This run uses the IHP SG13G2 PDK with a modified .lib file. The gates' delay, capacitance and power values were changed, so the results differ from those of the original IHP SG13G2. The other PDK files (.lef, .gds, wire RC) are unchanged.

==> src/rtl/par2ser.sv <==
// par2ser: parallel-to-serial converter.
//
// Accepts a WIDTH-bit word over a valid/ready handshake and sends it out one
// bit per clock on ser_o. ser_o comes straight from a flop. Words stream
// back-to-back with no idle cycle between frames.
//
// Optional feature: define PAR2SER_PARITY_EN to append an even-parity bit to
// every frame. Each frame is then WIDTH+1 bits, and last_o marks the parity
// bit. With the macro undefined, frames are WIDTH bits and last_o marks the
// final data bit.
//
// Parameters
//   WIDTH       data word width, 2..32
//   LSB_FIRST   0 = MSB sent first, 1 = LSB sent first
// Ports
//   clk          system clock, rising edge
//   reset        asynchronous active-low reset
//   data_i       parallel word, captured only on an accept
//   valid_i      upstream offers data_i
//   ready_o      block can accept a word this cycle (decoded from state)
//   ser_o        serial bit (registered)
//   ser_valid_o  ser_o carries a frame bit
//   last_o       ser_o is the final bit of the frame
//   dbg_state_o  current FSM state (0 idle, 1 shift, 2 parity)
//
// Handshake: a word is accepted on a rising clk edge where valid_i and
// ready_o are both 1. While ready_o is 0, valid_i and data_i are ignored.
// The upstream holds valid_i and data_i stable until that edge.
module par2ser #(
  parameter int WIDTH     = 4,
  parameter int LSB_FIRST = 0
) (
  input  logic             clk,
  input  logic             reset,
  input  logic [WIDTH-1:0] data_i,
  input  logic             valid_i,
  output logic             ready_o,
  output logic             ser_o,
  output logic             ser_valid_o,
  output logic             last_o,
  output logic [1:0]       dbg_state_o
);

  localparam int CW = $clog2(WIDTH);

  typedef enum logic [1:0] {
    S_IDLE   = 2'd0,
    S_SHIFT  = 2'd1,
    S_PARITY = 2'd2
  } state_e;

  state_e           state_q, state_d;
  logic [WIDTH-1:0] shreg_q, shreg_d;  // bits still to send, next one at the head
  logic [CW-1:0]    cnt_q, cnt_d;      // bits remaining after the one on ser_o
  logic             ser_q, ser_d;
`ifdef PAR2SER_PARITY_EN
  logic             par_q, par_d;      // even parity of the captured word
`endif
  logic             accept;

  // The head of a word is the bit that goes out next.
  function automatic logic head(input logic [WIDTH-1:0] v);
    return (LSB_FIRST != 0) ? v[0] : v[WIDTH-1];
  endfunction

  function automatic logic [WIDTH-1:0] drop(input logic [WIDTH-1:0] v);
    return (LSB_FIRST != 0) ? (v >> 1) : (v << 1);
  endfunction

  assign accept = valid_i & ready_o;

  // State register
  always_ff @(posedge clk or negedge reset) begin
    if (!reset) begin
      state_q <= S_IDLE;
      shreg_q <= '0;
      cnt_q   <= '0;
      ser_q   <= 1'b0;
`ifdef PAR2SER_PARITY_EN
      par_q   <= 1'b0;
`endif
    end else begin
      state_q <= state_d;
      shreg_q <= shreg_d;
      cnt_q   <= cnt_d;
      ser_q   <= ser_d;
`ifdef PAR2SER_PARITY_EN
      par_q   <= par_d;
`endif
    end
  end

  // Next-state logic. ser_d is the bit that ser_o shows in the next cycle.
  // The first bit of a new word is loaded directly into ser_q. This lets the
  // first bit appear one cycle after the accept, and it lets a new frame
  // follow the last bit of the previous frame without a gap.
  always_comb begin
    state_d = state_q;
    shreg_d = shreg_q;
    cnt_d   = cnt_q;
    ser_d   = 1'b0;
`ifdef PAR2SER_PARITY_EN
    par_d   = par_q;
`endif

    case (state_q)
      S_IDLE: begin
        state_d = S_IDLE;
      end
      S_SHIFT: begin
        if (cnt_q != '0) begin
          ser_d   = head(shreg_q);
          shreg_d = drop(shreg_q);
          cnt_d   = cnt_q - CW'(1);
        end else begin
`ifdef PAR2SER_PARITY_EN
          state_d = S_PARITY;
          ser_d   = par_q;
`else
          state_d = S_IDLE;
`endif
          shreg_d = '0;
        end
      end
      S_PARITY: begin
        state_d = S_IDLE;
      end
      default: begin
        state_d = S_IDLE;
        shreg_d = '0;
        cnt_d   = '0;
      end
    endcase

    // An accept can only happen in a state that ends a frame or is idle.
    // Loading the new word therefore overrides whatever the case chose.
    if (accept) begin
      state_d = S_SHIFT;
      ser_d   = head(data_i);
      shreg_d = drop(data_i);
      cnt_d   = CW'(WIDTH - 1);
`ifdef PAR2SER_PARITY_EN
      par_d   = ^data_i;
`endif
    end
  end

  // Output decode
  always_comb begin
    ready_o     = 1'b0;
    last_o      = 1'b0;
    ser_valid_o = (state_q != S_IDLE);
    ser_o       = ser_q;
    dbg_state_o = state_q;
    case (state_q)
      S_IDLE: ready_o = 1'b1;
      S_SHIFT: begin
`ifndef PAR2SER_PARITY_EN
        ready_o = (cnt_q == '0);
        last_o  = (cnt_q == '0);
`endif
      end
      S_PARITY: begin
        ready_o = 1'b1;
        last_o  = 1'b1;
      end
      default: begin
        ready_o = 1'b0;
        last_o  = 1'b0;
      end
    endcase
  end

endmodule

==> config.mk <==
export PLATFORM = ihp-sg13g2
export DESIGN_NAME = par2ser
export DESIGN_NICKNAME = d
export VERILOG_FILES = /design/src/rtl/par2ser.sv
export SDC_FILE = /design/constraint.sdc
export NUM_CORES = 1
export LEC_CHECK = 0
export ABC_AREA = 1
export ABC_CLOCK_PERIOD_IN_PS = 800
export BUFFER_PORTS_ARGS = -buffer_cell sg13g2_buf_1
export CORE_AREA = 18 18 81 84
export DETAILED_ROUTE_END_ITERATION = 16
export DIE_AREA = 0 0 99 102
export GPL_ROUTABILITY_DRIVEN = 0
export LIB_FILES = /design/modified/sg13g2_stdcell_typ_1p20V_25C.lib
export PLACE_DENSITY_LB_ADDON = 0.12
export SETUP_SLACK_MARGIN = 0.05
export SYNTH_ARGS = -nofsm -noshare
export SYNTH_HDL_FRONTEND = slang
export SYNTH_SLANG_ARGS = --single-unit
==> constraint.sdc <==
create_clock -name clk -period 0.8 [get_ports clk]
set_input_delay 0.16 -clock clk [delete_from_list [all_inputs] [get_ports clk]]
set_output_delay 0.16 -clock clk [all_outputs]
set_load 0.02 [all_outputs]
==> ihp-sg13g2_excerpts/config.mk <==
# From ihp-sg13g2/config.mk (excerpt)
# A value set with ?= is a default, which the design's own settings replace.
export DONT_USE_CELLS += \
sg13g2_lgcp_1 \
sg13g2_sighold \
sg13g2_slgcp_1 \
sg13g2_dfrbp_2
export IO_PLACER_V ?= Metal2
export IO_PLACER_H ?= Metal3
export CORE_MARGIN ?= 17.5
export PLACE_DENSITY ?= 0.65
export MIN_ROUTING_LAYER    ?= Metal2
export MAX_ROUTING_LAYER    ?= Metal5
==> ihp-sg13g2_excerpts/tech.lef <==
# From ihp-sg13g2/lef/sg13g2_tech.lef (excerpt)
LAYER Metal1
  TYPE ROUTING ;
  DIRECTION HORIZONTAL ;
  PITCH 0.42 ;
  WIDTH 0.16 ;
END Metal1
LAYER Metal2
  TYPE ROUTING ;
  DIRECTION VERTICAL ;
  PITCH 0.48 ;
  WIDTH 0.20 ;
END Metal2
LAYER Metal3
  TYPE ROUTING ;
  DIRECTION HORIZONTAL ;
  PITCH 0.42 ;
  WIDTH 0.20 ;
END Metal3
LAYER Metal4
  TYPE ROUTING ;
  DIRECTION VERTICAL ;
  PITCH 0.48 ;
  WIDTH 0.20 ;
END Metal4
LAYER Metal5
  TYPE ROUTING ;
  DIRECTION HORIZONTAL ;
  PITCH 0.42 ;
  WIDTH 0.20 ;
END Metal5
# From ihp-sg13g2/lef/sg13g2_stdcell.lef (excerpt)
SITE CoreSite
  CLASS CORE ;
  SIZE 0.48 BY 3.78 ;
END CoreSite
==> ihp-sg13g2_excerpts/setRC.tcl <==
# From ihp-sg13g2/setRC.tcl (excerpt)
# Resistance in kohm and capacitance in pF, per um of wire. Final timing uses extracted values instead.
set_layer_rc -layer Metal2 -resistance 2.53519E-03 -capacitance 1.69121E-04
set_layer_rc -layer Metal3 -resistance 1.54329E-03 -capacitance 1.82832E-04
set_layer_rc -layer Metal4 -resistance 6.31424E-04 -capacitance 1.66454E-04
set_layer_rc -layer Metal5 -resistance 6.84051E-04 -capacitance 8.57431E-05
set_wire_rc -signal -resistance 2.07259E-03 -capacitance 1.73072E-04
set_wire_rc -clock -resistance 2.48603E-03 -capacitance 1.44812E-04
==> ihp-sg13g2_excerpts/modified/cells.lib <==
/* modified .lib (not the original values) */
/* Excerpt of the modified library that the flow read. Cells: for some kinds of gate, the type with
   the most instances after synthesis of run 1. It also covers part of the worst setup path after
   synthesis of run 1. Delay tables are given for some arcs of that path, cut to the rows and
   columns near its slews and loads. Of an arc's conditions, only those that set its delay on the
   path are kept. Further tables are examples, with their first few index points only. Everything
   else is left out. */
/* /design/modified/sg13g2_stdcell_typ_1p20V_25C.lib (modified) */
library (sg13g2_stdcell_typ_1p20V_25C) {
  delay_model : table_lookup;
  capacitive_load_unit (1,pf);
  leakage_power_unit : "1pW";
  time_unit : "1ns";
  voltage_unit : "1V";
  nom_voltage : 1.2;
  power_lut_template (POWER_7x7ds1) {
    variable_1 : input_transition_time;
    variable_2 : total_output_net_capacitance;
  }
  lu_table_template (TIMING_DELAY_7x7ds1) {
    variable_1 : input_net_transition;
    variable_2 : total_output_net_capacitance;
  }
  power_lut_template (passive_POWER_7x1ds1) {
    variable_1 : input_transition_time;
  }
  cell (sg13g2_a21oi_1) {
    area : 9.072;
    cell_leakage_power : 130.504;
    pin (Y) {
      direction : "output";
      function : "!((A1*A2)+B1)";
    }
    pin (A1) {
      direction : "input";
      capacitance : 0.00388796;
    }
    pin (A2) {
      direction : "input";
      capacitance : 0.00393384;
    }
    pin (B1) {
      direction : "input";
      capacitance : 0.00371299;
    }
  }
  cell (sg13g2_a21oi_2) {
    area : 14.5152;
    pin (Y) {
      direction : "output";
      function : "!((A1*A2)+B1)";
      timing () {
        related_pin : "B1";
        timing_sense : negative_unate;
        timing_type : combinational;
        when : "(A1 * !A2)";
        cell_fall (TIMING_DELAY_7x7ds1) {
          index_1 ("0.0186, 0.0966, 0.174");
          index_2 ("0.001, 0.0468, 0.078");
          values ( \
            "0.0208422, 0.0768662, 0.11286", \
            "0.0410409, 0.124788, 0.163923", \
            "0.0517857, 0.160557, 0.206572" \
          );
        }
      }
    }
    pin (A1) {
      direction : "input";
      capacitance : 0.00749882;
    }
    pin (A2) {
      direction : "input";
      capacitance : 0.00784356;
    }
    pin (B1) {
      direction : "input";
      capacitance : 0.00727574;
    }
  }
  cell (sg13g2_buf_1) {
    area : 7.2576;
    cell_leakage_power : 89.3568;
    pin (X) {
      direction : "output";
      function : "A";
      timing () {
        related_pin : "A";
        timing_sense : positive_unate;
        timing_type : combinational;
        cell_rise (TIMING_DELAY_7x7ds1) {
          index_1 ("0.0186, 0.0966, 0.174");
          index_2 ("0.001, 0.0234");
          values ( \
            "0.0467188, 0.108396", \
            "0.0779958, 0.140274", \
            "0.0975607, 0.160532" \
          );
        }
      }
    }
    pin (A) {
      direction : "input";
      capacitance : 0.00271607;
    }
  }
  cell (sg13g2_dfrbpq_1) {
    area : 48.9888;
    cell_leakage_power : 525.831;
    pin (Q) {
      direction : "output";
      function : "IQ";
      timing () {
        related_pin : "CLK";
        timing_sense : non_unate;
        timing_type : rising_edge;
        cell_rise (TIMING_DELAY_7x7ds1) {
          index_1 ("0.0186, 0.0966");
          index_2 ("0.001, 0.0234, 0.039");
          values ( \
            "0.146933, 0.208263, 0.24898", \
            "0.18225, 0.24412, 0.284946" \
          );
        }
      }
    }
    pin (CLK) {
      direction : "input";
      capacitance : 0.00282507;
      internal_power () {
        rise_power (passive_POWER_7x1ds1) {
          index_1 ("0.0186, 0.0966, 0.174");
          values ( \
            "0.0125934, 0.012153, 0.0121831" \
          );
        }
      }
    }
    pin (D) {
      direction : "input";
      capacitance : 0.00144801;
    }
    pin (RESET_B) {
      direction : "input";
      capacitance : 0.00518839;
    }
    ff (IQ,IQN) {
      clear : "RESET_B'";
      clocked_on : "CLK";
      next_state : "D";
    }
  }
  cell (sg13g2_inv_1) {
    area : 5.4432;
    cell_leakage_power : 73.0837;
    pin (Y) {
      direction : "output";
      function : "!(A)";
      internal_power () {
        related_pin : "A";
        rise_power (POWER_7x7ds1) {
          index_1 ("0.0186, 0.0966");
          index_2 ("0.001, 0.0234");
          values ( \
            "0.00233829, 0.0030069", \
            "0.0023376, 0.00263471" \
          );
        }
      }
    }
    pin (A) {
      direction : "input";
      capacitance : 0.00349829;
    }
  }
  cell (sg13g2_inv_2) {
    area : 7.2576;
    pin (Y) {
      direction : "output";
      function : "!(A)";
      timing () {
        related_pin : "A";
        timing_sense : negative_unate;
        timing_type : combinational;
        cell_fall (TIMING_DELAY_7x7ds1) {
          index_1 ("0.0966, 0.174");
          index_2 ("0.001, 0.0468, 0.078");
          values ( \
            "0.0465366, 0.159459, 0.210854", \
            "0.0584286, 0.205618, 0.266032" \
          );
        }
      }
    }
    pin (A) {
      direction : "input";
      capacitance : 0.00692335;
    }
  }
  cell (sg13g2_nand2_1) {
    area : 7.2576;
    cell_leakage_power : 61.7467;
    pin (Y) {
      direction : "output";
      function : "!(A*B)";
      timing () {
        related_pin : "A";
        timing_sense : negative_unate;
        timing_type : combinational;
        cell_rise (TIMING_DELAY_7x7ds1) {
          index_1 ("0.0186, 0.0966, 0.174");
          index_2 ("0.001, 0.0234, 0.039");
          values ( \
            "0.0311237, 0.118999, 0.178232", \
            "0.0598767, 0.177433, 0.238779", \
            "0.0742256, 0.223732, 0.292405" \
          );
        }
      }
    }
    pin (A) {
      direction : "input";
      capacitance : 0.00383829;
    }
    pin (B) {
      direction : "input";
      capacitance : 0.0039609;
    }
  }
  cell (sg13g2_nor2_2) {
    area : 10.8864;
    pin (Y) {
      direction : "output";
      function : "!(A+B)";
      timing () {
        related_pin : "B";
        timing_sense : negative_unate;
        timing_type : combinational;
        cell_rise (TIMING_DELAY_7x7ds1) {
          index_1 ("0.0186, 0.0966, 0.174");
          index_2 ("0.001, 0.0234");
          values ( \
            "0.0276442, 0.0883923", \
            "0.0459106, 0.118585", \
            "0.0553099, 0.143836" \
          );
        }
      }
    }
    pin (A) {
      direction : "input";
      capacitance : 0.00655775;
    }
    pin (B) {
      direction : "input";
      capacitance : 0.00633288;
    }
  }
  cell (sg13g2_nor3_1) {
    area : 9.072;
    cell_leakage_power : 72.2639;
    pin (Y) {
      direction : "output";
      function : "!(A+B+C)";
      internal_power () {
        related_pin : "C";
        rise_power (POWER_7x7ds1) {
          index_1 ("0.0186, 0.0966");
          index_2 ("0.001, 0.0234, 0.039");
          values ( \
            "0.00433988, 0.00481727, 0.00480787", \
            "0.00414266, 0.00450384, 0.00452587" \
          );
        }
      }
    }
    pin (A) {
      direction : "input";
      capacitance : 0.00340241;
    }
    pin (B) {
      direction : "input";
      capacitance : 0.00341515;
    }
    pin (C) {
      direction : "input";
      capacitance : 0.0032756;
    }
  }
  cell (sg13g2_tielo) {
    area : 7.2576;
    cell_leakage_power : 37.0227;
    pin (L_LO) {
      direction : "output";
      function : "0";
    }
  }
}
The following results are with the modified .lib, not the original.
# Use of the excerpt's cells after synthesis of run 1
# lib_cell n area_um2
set synth_cells_by_type {}
lappend synth_cells_by_type {inv_1 13 70.8}
lappend synth_cells_by_type {nor3_1 8 72.6}
lappend synth_cells_by_type {dfrbpq_1 7 342.9}
lappend synth_cells_by_type {nor2_2 3 32.7}
lappend synth_cells_by_type {a21oi_1 3 27.2}
lappend synth_cells_by_type {buf_1 2 14.5}
lappend synth_cells_by_type {inv_2 2 14.5}
lappend synth_cells_by_type {a21oi_2 1 14.5}
lappend synth_cells_by_type {nand2_1 1 7.3}
lappend synth_cells_by_type {tielo 1 7.3}
lappend synth_cells_by_type {{types not in the excerpt (2)} 7 56.2}
lappend synth_cells_by_type {total 48 660.4}

# Slew, load and delay along the worst setup path after synthesis of run 1
# OpenSTA, ideal clock, no wires.
dict set report synth_path_start {
  kind {reg-to-reg}
  launch_clock_arrival_ns 0.0000
}
# lib_cell arc edge_in_out in_slew_ns fanout load_cap_pF cell_delay_ns t_out_ns
set synth_path_arcs {}
lappend synth_path_arcs {dfrbpq_1 {CLK to Q} {rise to rise} 0.0000 5 0.0328 0.2242 0.2242}
lappend synth_path_arcs {nor2b_2 {B_N to Y} {rise to rise} 0.1323 6 0.0275 0.1841 0.4084}
lappend synth_path_arcs {inv_2 {A to Y} {rise to fall} 0.1168 2 0.0262 0.1166 0.5249}
lappend synth_path_arcs {nor2_2 {B to Y} {fall to rise} 0.0846 1 0.0075 0.0635 0.5885}
lappend synth_path_arcs {a21oi_2 {B1 to Y} {rise to fall} 0.0533 1 0.0068 0.0385 0.6270}
lappend synth_path_arcs {inv_2 {A to Y} {fall to rise} 0.0487 1 0.0014 0.0336 0.6606}
dict set report synth_path_end {
  arrival_ns 0.6606
  t_required_ns 0.6905
  path_slack_ns 0.0299
}

The following results are with the modified .lib, not the original.
==> results.toml, run 1 <==
[outcome]
status = "finished, final reports clean"

[min_path]
holdPathStages = 3
min_path_type = "in -> reg"
hold_start = "data_i[3]"
hold_end = "ser_o"

[power]
swShare_pct = 29.0
pwr-share-clk_pct = 12.1
cellPowerDensity_mw_per_mm2 = 2070
vdd_drop_max_uv = 8850
seqPwrFrac_pct = 47.0
intPower_uw = 1230
power.net_switching_uw = 503
comb_power_share_pct = 40.8
p_leak_uw = 0.130
totalPowerFinal_uw = 1730

[sta]
rsz0062_at_grt = "yes"
fin_crit_ps = 777
setup_viol_count_final = 0
hold_viol_final = 0
fmax_mhz = 1290
worst_pin_slew_ps = 197
drv_fanout = 0
slew_violations = 0
slew-limit-headroom_pct = 92.1
finalClockSkew_ps = 2.74
post-route-period-util_pct = 97.1
setup_slack_ps = 22.8

[critical_path]
start_kind = "register"
worst_r2r_endpoint = "shreg_q[1]"
path_class = "reg -> out"
rrSetupSlack_ps = 40
worst_setup_path_end_kind = "primary output"
crit_arrival_ps = 620
r2r_start = "dbg_state_o[0]"
reg2reg_depth = 5
path_max_fanout = 4
crit_required_ps = 640

[floorplanning]
num_tap_cells = 0
die_w_um = 99
die-area_mm2 = 0.0101
start_util_pct = 16.5
die_y_um = 102
pin_count = 13
num_rows = 17
core_area_mm2 = 0.00401

[cts]
max-clock-path-buffers = 2
cts_max_level = 1
cts.clk_slew.worst_paths_ps = 50
cts_tree = "built"
tritoncts_num_sinks = 7
insertion_delay_ps = 150
cts_inserted_buffers = 3
cts_root_buf = "buf_2"
hold_buffers = 0

[placement]
dp_hpwl_mm = 1.01
placedInstanceArea_um2 = 746
dpl.cell_count = 59
dp_slack_ps = 77.6
portBuffers = 11

[synth]
yosysUniqueCellTypes = 12
avgSynthCellArea_um2 = 13.8
ys_ff_latch = 7
synth_cells = 48
seq_area_frac_synth_pct = 51.9
yosysWarnings = 1
synthesis.nets = 55
synth_area_um2 = 660

[cells_and_area]
synthToLayoutAreaGrowth_pct = 26.9
nNetsFinal = 74
n_fill_cell = 301
final_util_pct = 20.9
diodes = 0
drive_above_1_share_pct = 30.3
final_area_um2 = 838
final_cells = 66

[drt]
totalWireLength_mm = 1.25
wl_per_cell_um = 18.9
drc = 0
vias_per_cell = 4.55
num_vias = 300
dr.pass1.iters = 4
ant_nets = 0
drt-initial-drc-count = 17

[global_routing]
track_usage_pct = 2.15
grt_pass1_vias = 359
grt_pass1_wl_mm = 2.23
grt_max_degree = 8
antenna_found_initial = 0
grt_overflow = 0

[run]
max_cap_viol_count = 0
layout by cell type (no fill, tap or decap), drive strengths merged:
cell type	n
tielo	1
buf	20
inv	15
nand2	1
nor3	8
dfrbpq	7
nor2	9
a21oi	4
nor2b	1
power by group through the flow:
stage | clock [uW] | sequential [uW] | combinational, uW
CTS | 213 | 815 | 718
finish | 210 | 814 | 707
global route | 235 | 827 | 798
global placement | 0 | 820 | 579
detailed placement | 0 | 818 | 562
floorplan | 0 | 854 | 367
registers in the layout (all words and copies together) (netlist names):
signal and cells:
ser_o 1, cnt_q 2, shreg_q 3, dbg_state_o 1
worst max-delay path, cell delays in order, from the launching register on:
cell      delay (ps)
dfrbpq_2         200
nor2b_2          140
inv_4             60
buf_8             80
cell families (layout without fill, tap and decap cells):
logic type	count (synthesis)	after routing	synth area share [%]
AND/OR/NAND/NOR	19	19	25.5
AO/OA/AOI/OAI	4	4	6.32
other	1	1	1.10
flip-flops	7	7	51.9
buffers and inverters	17	35	15.1
Yosys cell counts:
cell       n  area share (%)
nor2_1     6             6.6
buf_1      2             2.2
inv_1     13              11
nand2_1    1             1.1
dfrbpq_1   7              52
inv_2      2             2.2
nor3_1     8              11
a21oi_2    1             2.2
nor2b_2    1             1.9
tielo      1             1.1
nor2_2     3             4.9
a21oi_1    3             4.1
worst max path at each step:
stage | from | to | slack, ps | depth (start not counted)
after global routing | dbg_state_o[0] | shreg_q[1] | -40 | 5
after detailed placement | dbg_state_o[0] | ready_o | 80 | 3
after CTS | dbg_state_o[0] | ready_o | 20 | 3
final | dbg_state_o[0] | ready_o | 20 | 3
after global placement | dbg_state_o[0] | shreg_q[2] | 60 | 4
after floorplan | dbg_state_o[0] | ser_o | 100 | 5
through the flow:
| step | TNS (ps) | hold WS, ps |
|---|---|---|
| after floorplan | 0 | 251 |
| after global placement | 0 | 370 |
| after detailed placement | 0 | 364 |
| after CTS | 0 | 209 |
| after global routing | -151 | 220 |
| final | 0 | 214 |
final cells by class:
cell class,instances,area (um2),area share [%]
Clock buffer,4,36.3,4.33
Timing Repair Buffer,16,140,16.7
Sequential cell,7,347,41.3
Multi-Input combinational cell,23,218,26.0
Tie cell,1,7.26,0.866
Inverter,15,90.7,10.8
per-layer routing:
metal	share of wire (%)	routed length, um	global-route usage, %	vias up
Metal4	0	0	0	0
Metal5	0	0	0	-
Metal2	51	633	4.98	120
Metal1	-	-	-	180
Metal3	49	612	3.72	0
timing repair:
item / 4_1_cts / 5_1_grt
endpoints found under the setup margin: 2 / 6
hold endpoints to repair: 0 / 0
resized for setup: 9 / 0
setup buffers: 3 / 0
No activity file was read; power rests on OpenSTA's default activity.
==> inputs of run 2 (changes only) <==
- REMOVE_ABC_BUFFERS: not set -> 1
The following results are with the modified .lib, not the original.
==> run 2 against run 1 <==
Power up 0.22%. Hold slack better by 3.8 ps. Largest cell class unchanged. Final cell count up 1.5%. Non-clock buffer count up 1. Critical endpoint unchanged. Utilization up 0.41 points. Combinational power down 1%. First-iteration DRC count down 5.9%. Design area up 1.9%.
==> results.toml, run 2 (same netlist as run 1, synthesis figures left out) <==
[outcome]
status = "finished, final reports clean"

[cells_and_area]
n_fill_cell = 308
layout_common_cells = "12 x inv_1, 12 x buf_1, 8 x buf_2, 6 x nor3_1, 5 x nor2_1"
diodes = 0
nNetsFinal = 75
drive_above_1_share_pct = 34.3
final_cells = 67
synthToLayoutAreaGrowth_pct = 29.4
largestRegisters = "shreg_q x3, cnt_q x2"
top_register = "shreg_q"
largest_reg_flops = 3

[run]
max_cap_viol_count = 0

[cts]
cts_inserted_buffers = 3
hold_buffers = 0
cts_max_level = 1
insertion_delay_ps = 150
cts.clk_slew.worst_paths_ps = 50
max-clock-path-buffers = 2
tritoncts_num_sinks = 7
cts_root_buf = "buf_2"
cts_tree = "built"

[floorplanning]
num_rows = 17
pin_count = 13
num_tap_cells = 0
die_w_um = 99
die_y_um = 102
die-area_mm2 = 0.0101
core_area_mm2 = 0.00401
start_util_pct = 16.5

[sta]
slew-limit-headroom_pct = 91.6
fmax_mhz = 1290
tns_ps = 0
hold_viol_final = 0
drv_fanout = 0
post-route-period-util_pct = 96.6
setup_viol_count_final = 0
slew_violations = 0
finalClockSkew_ps = 5.92
worst_pin_slew_ps = 211
rsz0062_at_grt = "yes"
fin_crit_ps = 773

[critical_path]
worst_setup_path_end_kind = "primary output"
path_class = "reg -> out"
reg2reg_depth = 5
path_max_fanout = 4
start_kind = "register"
worst_r2r_endpoint = "shreg_q[3]"
crit_required_ps = 640
crit_arrival_ps = 610
r2r_start = "dbg_state_o[0]"
rrSetupSlack_ps = 80

[drt]
dr.pass1.iters = 4
ant_nets = 0
totalWireLength_mm = 1.35
vias_per_cell = 4.58
wl_per_cell_um = 20.1
drt-initial-drc-count = 16
drc = 0
num_vias = 307

[global_routing]
grt_overflow = 0
track_usage_pct = 2.19
grt_max_degree = 8
grt_pass1_wl_mm = 2.30
grt_pass1_vias = 367
antenna_found_initial = 0

[placement]
dp_hpwl_mm = 1.04
dpl.cell_count = 58
portBuffers = 11

[power]
power.net_switching_uw = 507
cellPowerDensity_mw_per_mm2 = 2030
seqPwrFrac_pct = 47.7
intPower_uw = 1230
comb_power_share_pct = 40.2
p_leak_uw = 0.129
swShare_pct = 29.2
vdd_drop_max_uv = 5920
pwr-share-clk_pct = 12.1

[min_path]
min_path_type = "in -> reg"
hold_start = "data_i[3]"
holdPathStages = 3
hold_end = "ser_o"
run 2: cell type report:
cell class / count / area [um2] / share of cell area (%)
Clock buffer: 4 / 36.3 / 4.25
Tie cell: 1 / 7.26 / 0.849
Sequential cell: 7 / 348 / 40.8
Inverter: 15 / 87.1 / 10.2
Timing Repair Buffer: 17 / 147 / 17.2
Multi-Input combinational cell: 23 / 229 / 26.8
run 2: power groups by stage:
stage / clock (uW) / sequential (uW) / combinational (uW)
after floorplan: 0 / 860 / 332
after CTS: 218 / 837 / 662
after global placement: 0 / 826 / 531
after global routing: 236 / 838 / 778
after detailed placement: 0 / 826 / 527
final: 210 / 828 / 698
run 2: worst max-delay path by stage:
stage / startpoint / to
after global placement: cnt_q[1] / ready_o
after floorplan: dbg_state_o[0] / ser_o
final: dbg_state_o[0] / ready_o
after global routing: dbg_state_o[0] / ready_o
after CTS: dbg_state_o[0] / ready_o
after detailed placement: cnt_q[1] / ready_o
run 2: critical path, stage by stage, from the launching register on:
cell and delay [ps]:
dfrbpq_2 200, nor2b_2 110, inv_2 60, buf_2 100
run 2: stage by stage:
stage | util, % | worst slack [ps] | hold WS [ps] | power, uW | instance area, um2
finish | 21.3 | 27.2 | 218 | 1740 | 855
CTS | 20.8 | 11.7 | 212 | 1720 | 833
global route | 21.3 | -26.1 | 217 | 1850 | 855
floorplan | - | -32.6 | 251 | 1190 | 646
detailed placement | 18.3 | 38.3 | 357 | 1350 | 733
global placement | 18.3 | 33.3 | 366 | 1360 | 733
run 2: what timing repair did:
action / in CTS / in global routing
setup buffers: 4 / 1
gates cloned: 0 / 0
resized for setup: 9 / 4
setup endpoints to repair: 2 / 7
pin swaps: 1 / 0
hold endpoints to repair: 0 / 0
run 2: routing by layer:
layer   GRT usage, %  up-vias  wire (um)
Metal2          4.80      124        671
Metal1             -      181          -
Metal4             0        0          3
Metal5             0        -          0
Metal3          4.01        2        671
==> inputs of run 3 (changes only) <==
- CELL_PAD_IN_SITES_DETAIL_PLACEMENT: not set -> 1
- CELL_PAD_IN_SITES_GLOBAL_PLACEMENT: not set -> 1
The following results are with the modified .lib, not the original.
==> run 3 against run 2 <==
Power rose by 11%. Sequential cell count is the same. Largest cell class unchanged. Sequential power is 0.6% higher. Clock power down 2%. Critical path depth grew 3. Utilization increased by 1.5 points. Critical endpoint is now shreg_q[3]. Clock skew down 2.6 ps. Routed wire length is 7.2% higher. Sequential share of layout area down 2.7 points. Non-clock buffer count up 3. Critical path type is now reg -> reg. First-iteration DRC count rose by 88%. Largest power group is now combinational cells.
==> results.toml, run 3 (same netlist as run 1, synthesis figures left out) <==
[power]
power.net_switching_uw = 548
totalPowerFinal_uw = 1930
swShare_pct = 28.5
vdd_drop_max_uv = 8110
comb_power_share_pct = 46.1
p_leak_uw = 0.126
pwr-share-clk_pct = 10.6
seqPwrFrac_pct = 43.3
intPower_uw = 1380
cellPowerDensity_mw_per_mm2 = 2110

[drt]
ant_nets = 0
vias_per_cell = 4.54
num_vias = 318
totalWireLength_mm = 1.44
dr.pass1.iters = 2
wl_per_cell_um = 20.6
drc = 0
drt-initial-drc-count = 30

[floorplanning]
num_tap_cells = 0
start_util_pct = 16.5
pin_count = 13
die_y_um = 102
die_w_um = 99
num_rows = 17
die-area_mm2 = 0.0101
core_area_mm2 = 0.00401

[sta]
slew-limit-headroom_pct = 91.8
fin_crit_ps = 772
hold_viol_final = 0
slew_violations = 0
drv_fanout = 0
setup_viol_count_final = 0
rsz0062_at_grt = "yes"
worst_pin_slew_ps = 205
finalClockSkew_ps = 3.31
post-route-period-util_pct = 96.5
fmax_mhz = 1300
setup_slack_ps = 28.2

[critical_path]
slowest_stage = "dfrbpq_2"
crit_arrival_ps = 810
path_cells = "nor2b_2 > buf_2 > buf_8 > nor3_1 > nor3_1 > inv_1"
crit_family = "simple AND/OR/NAND/NOR gates"
path_max_fanout = 4
reg2reg_depth = 6
critPathMaxStageDelay_ps = 200
path_class = "reg -> reg"
cpMostUsedCell = "nor3_1"
crit_required_ps = 840
path_buf_inv = 3
worst_setup_path_end_kind = "register"
start_kind = "register"
worst-path-stages = 6

[global_routing]
busiest_layer = "Metal2"
antenna_found_initial = 0
grt_max_degree = 8
grt_overflow = 0
metal3_usage_pct = 3.94
grt_pass1_vias = 383
grt_use_metal2_pct = 4.98
grt_pass1_wl_mm = 2.27
grt_use_metal4_pct = 0
track_usage_pct = 2.21

[cells_and_area]
largestRegisters = "shreg_q x3, cnt_q x2"
largest_reg_flops = 3
synthToLayoutAreaGrowth_pct = 38.5
final_util_pct = 22.8
n_fill_cell = 320
diodes = 0
drive_above_1_share_pct = 38.6
top_register = "shreg_q"
layout_common_cells = "12 x buf_1, 11 x inv_1, 9 x buf_2, 7 x nor3_1, 5 x nor2_1"
mostFrequentLayoutCell = "buf_1"
seq_area_um2 = 348
multi_input_area_um2 = 227
nNetsFinal = 78

[cts]
tritoncts_num_sinks = 7
cts.clk_slew.worst_paths_ps = 50
max-clock-path-buffers = 2
hold_buffers = 0
cts_tree = "built"
cts_max_level = 1
insertion_delay_ps = 140
cts_inserted_buffers = 3
cts_root_buf = "buf_2"

[min_path]
holdPathStages = 3
min_path_type = "in -> reg"

[run]
max_cap_viol_count = 0

[outcome]
status = "finished, final reports clean"

[placement]
portBuffers = 11
dp_hpwl_mm = 1.09
dp_slack_ps = 23.4
run 3: path summary, 6_finish.rpt:
path | from | end | slack [ps]
max in group asynchronous | reset | shreg_q[2] | 440
max reg2reg | dbg_state_o[0] | shreg_q[3] | 30
min in group asynchronous | reset | cnt_q[1] | 330
min | data_i[0] | shreg_q[1] | 210
max | dbg_state_o[0] | shreg_q[3] | 30
min reg2reg | shreg_q[3] | ser_o | 390
run 3: what timing repair did:
action / 4_1_cts / 5_1_grt
setup buffers: 5 / 2
gates cloned: 0 / 0
resized for setup: 9 / 11
pin swaps: 1 / 0
endpoints found under the setup margin: 3 / 8
run 3: through the flow:
| stage | instance area (um2) | hold WS (ps) | setup TNS, ps | cells |
|---|---|---|---|---|
| global placement | 740 | 366 | 0 | 59 |
| CTS | 847 | 215 | 0 | 68 |
| detailed placement | 740 | 370 | 0 | 59 |
| global route | 914 | 222 | -78.5 | 70 |
| finish | 914 | 214 | 0 | 70 |
| floorplan | 646 | 251 | -49.1 | 46 |
run 3: final cells by class:
type | count | share of cell area, %
Clock buffer | 4 | 3.97
Inverter | 15 | 10.1
Multi-Input combinational cell | 23 | 24.8
Sequential cell | 7 | 38.1
Tie cell | 1 | 0.794
Timing Repair Buffer | 20 | 22.2
run 3: power groups by stage:
stage | Sequential, uW | Combinational [uW] | Clock [uW]
floorplan | 860 | 332 | 0
global placement | 825 | 546 | 0
detailed placement | 827 | 534 | 0
CTS | 834 | 685 | 216
global route | 843 | 973 | 231
finish | 833 | 887 | 205
run 3: layer usage:
layer | vias to the layer above | wire (um)
Metal1 | 187 | -
Metal2 | 131 | 806
Metal5 | - | 0
Metal4 | 0 | 0
Metal3 | 0 | 636
run 3: worst reg2reg max path: cells and delay by family, from the launching register on:
family | cells | stage delay (ps)
buffers and inverters | 3 | 220
and+or+nand+nor | 3 | 240
DFF | 1 | 200
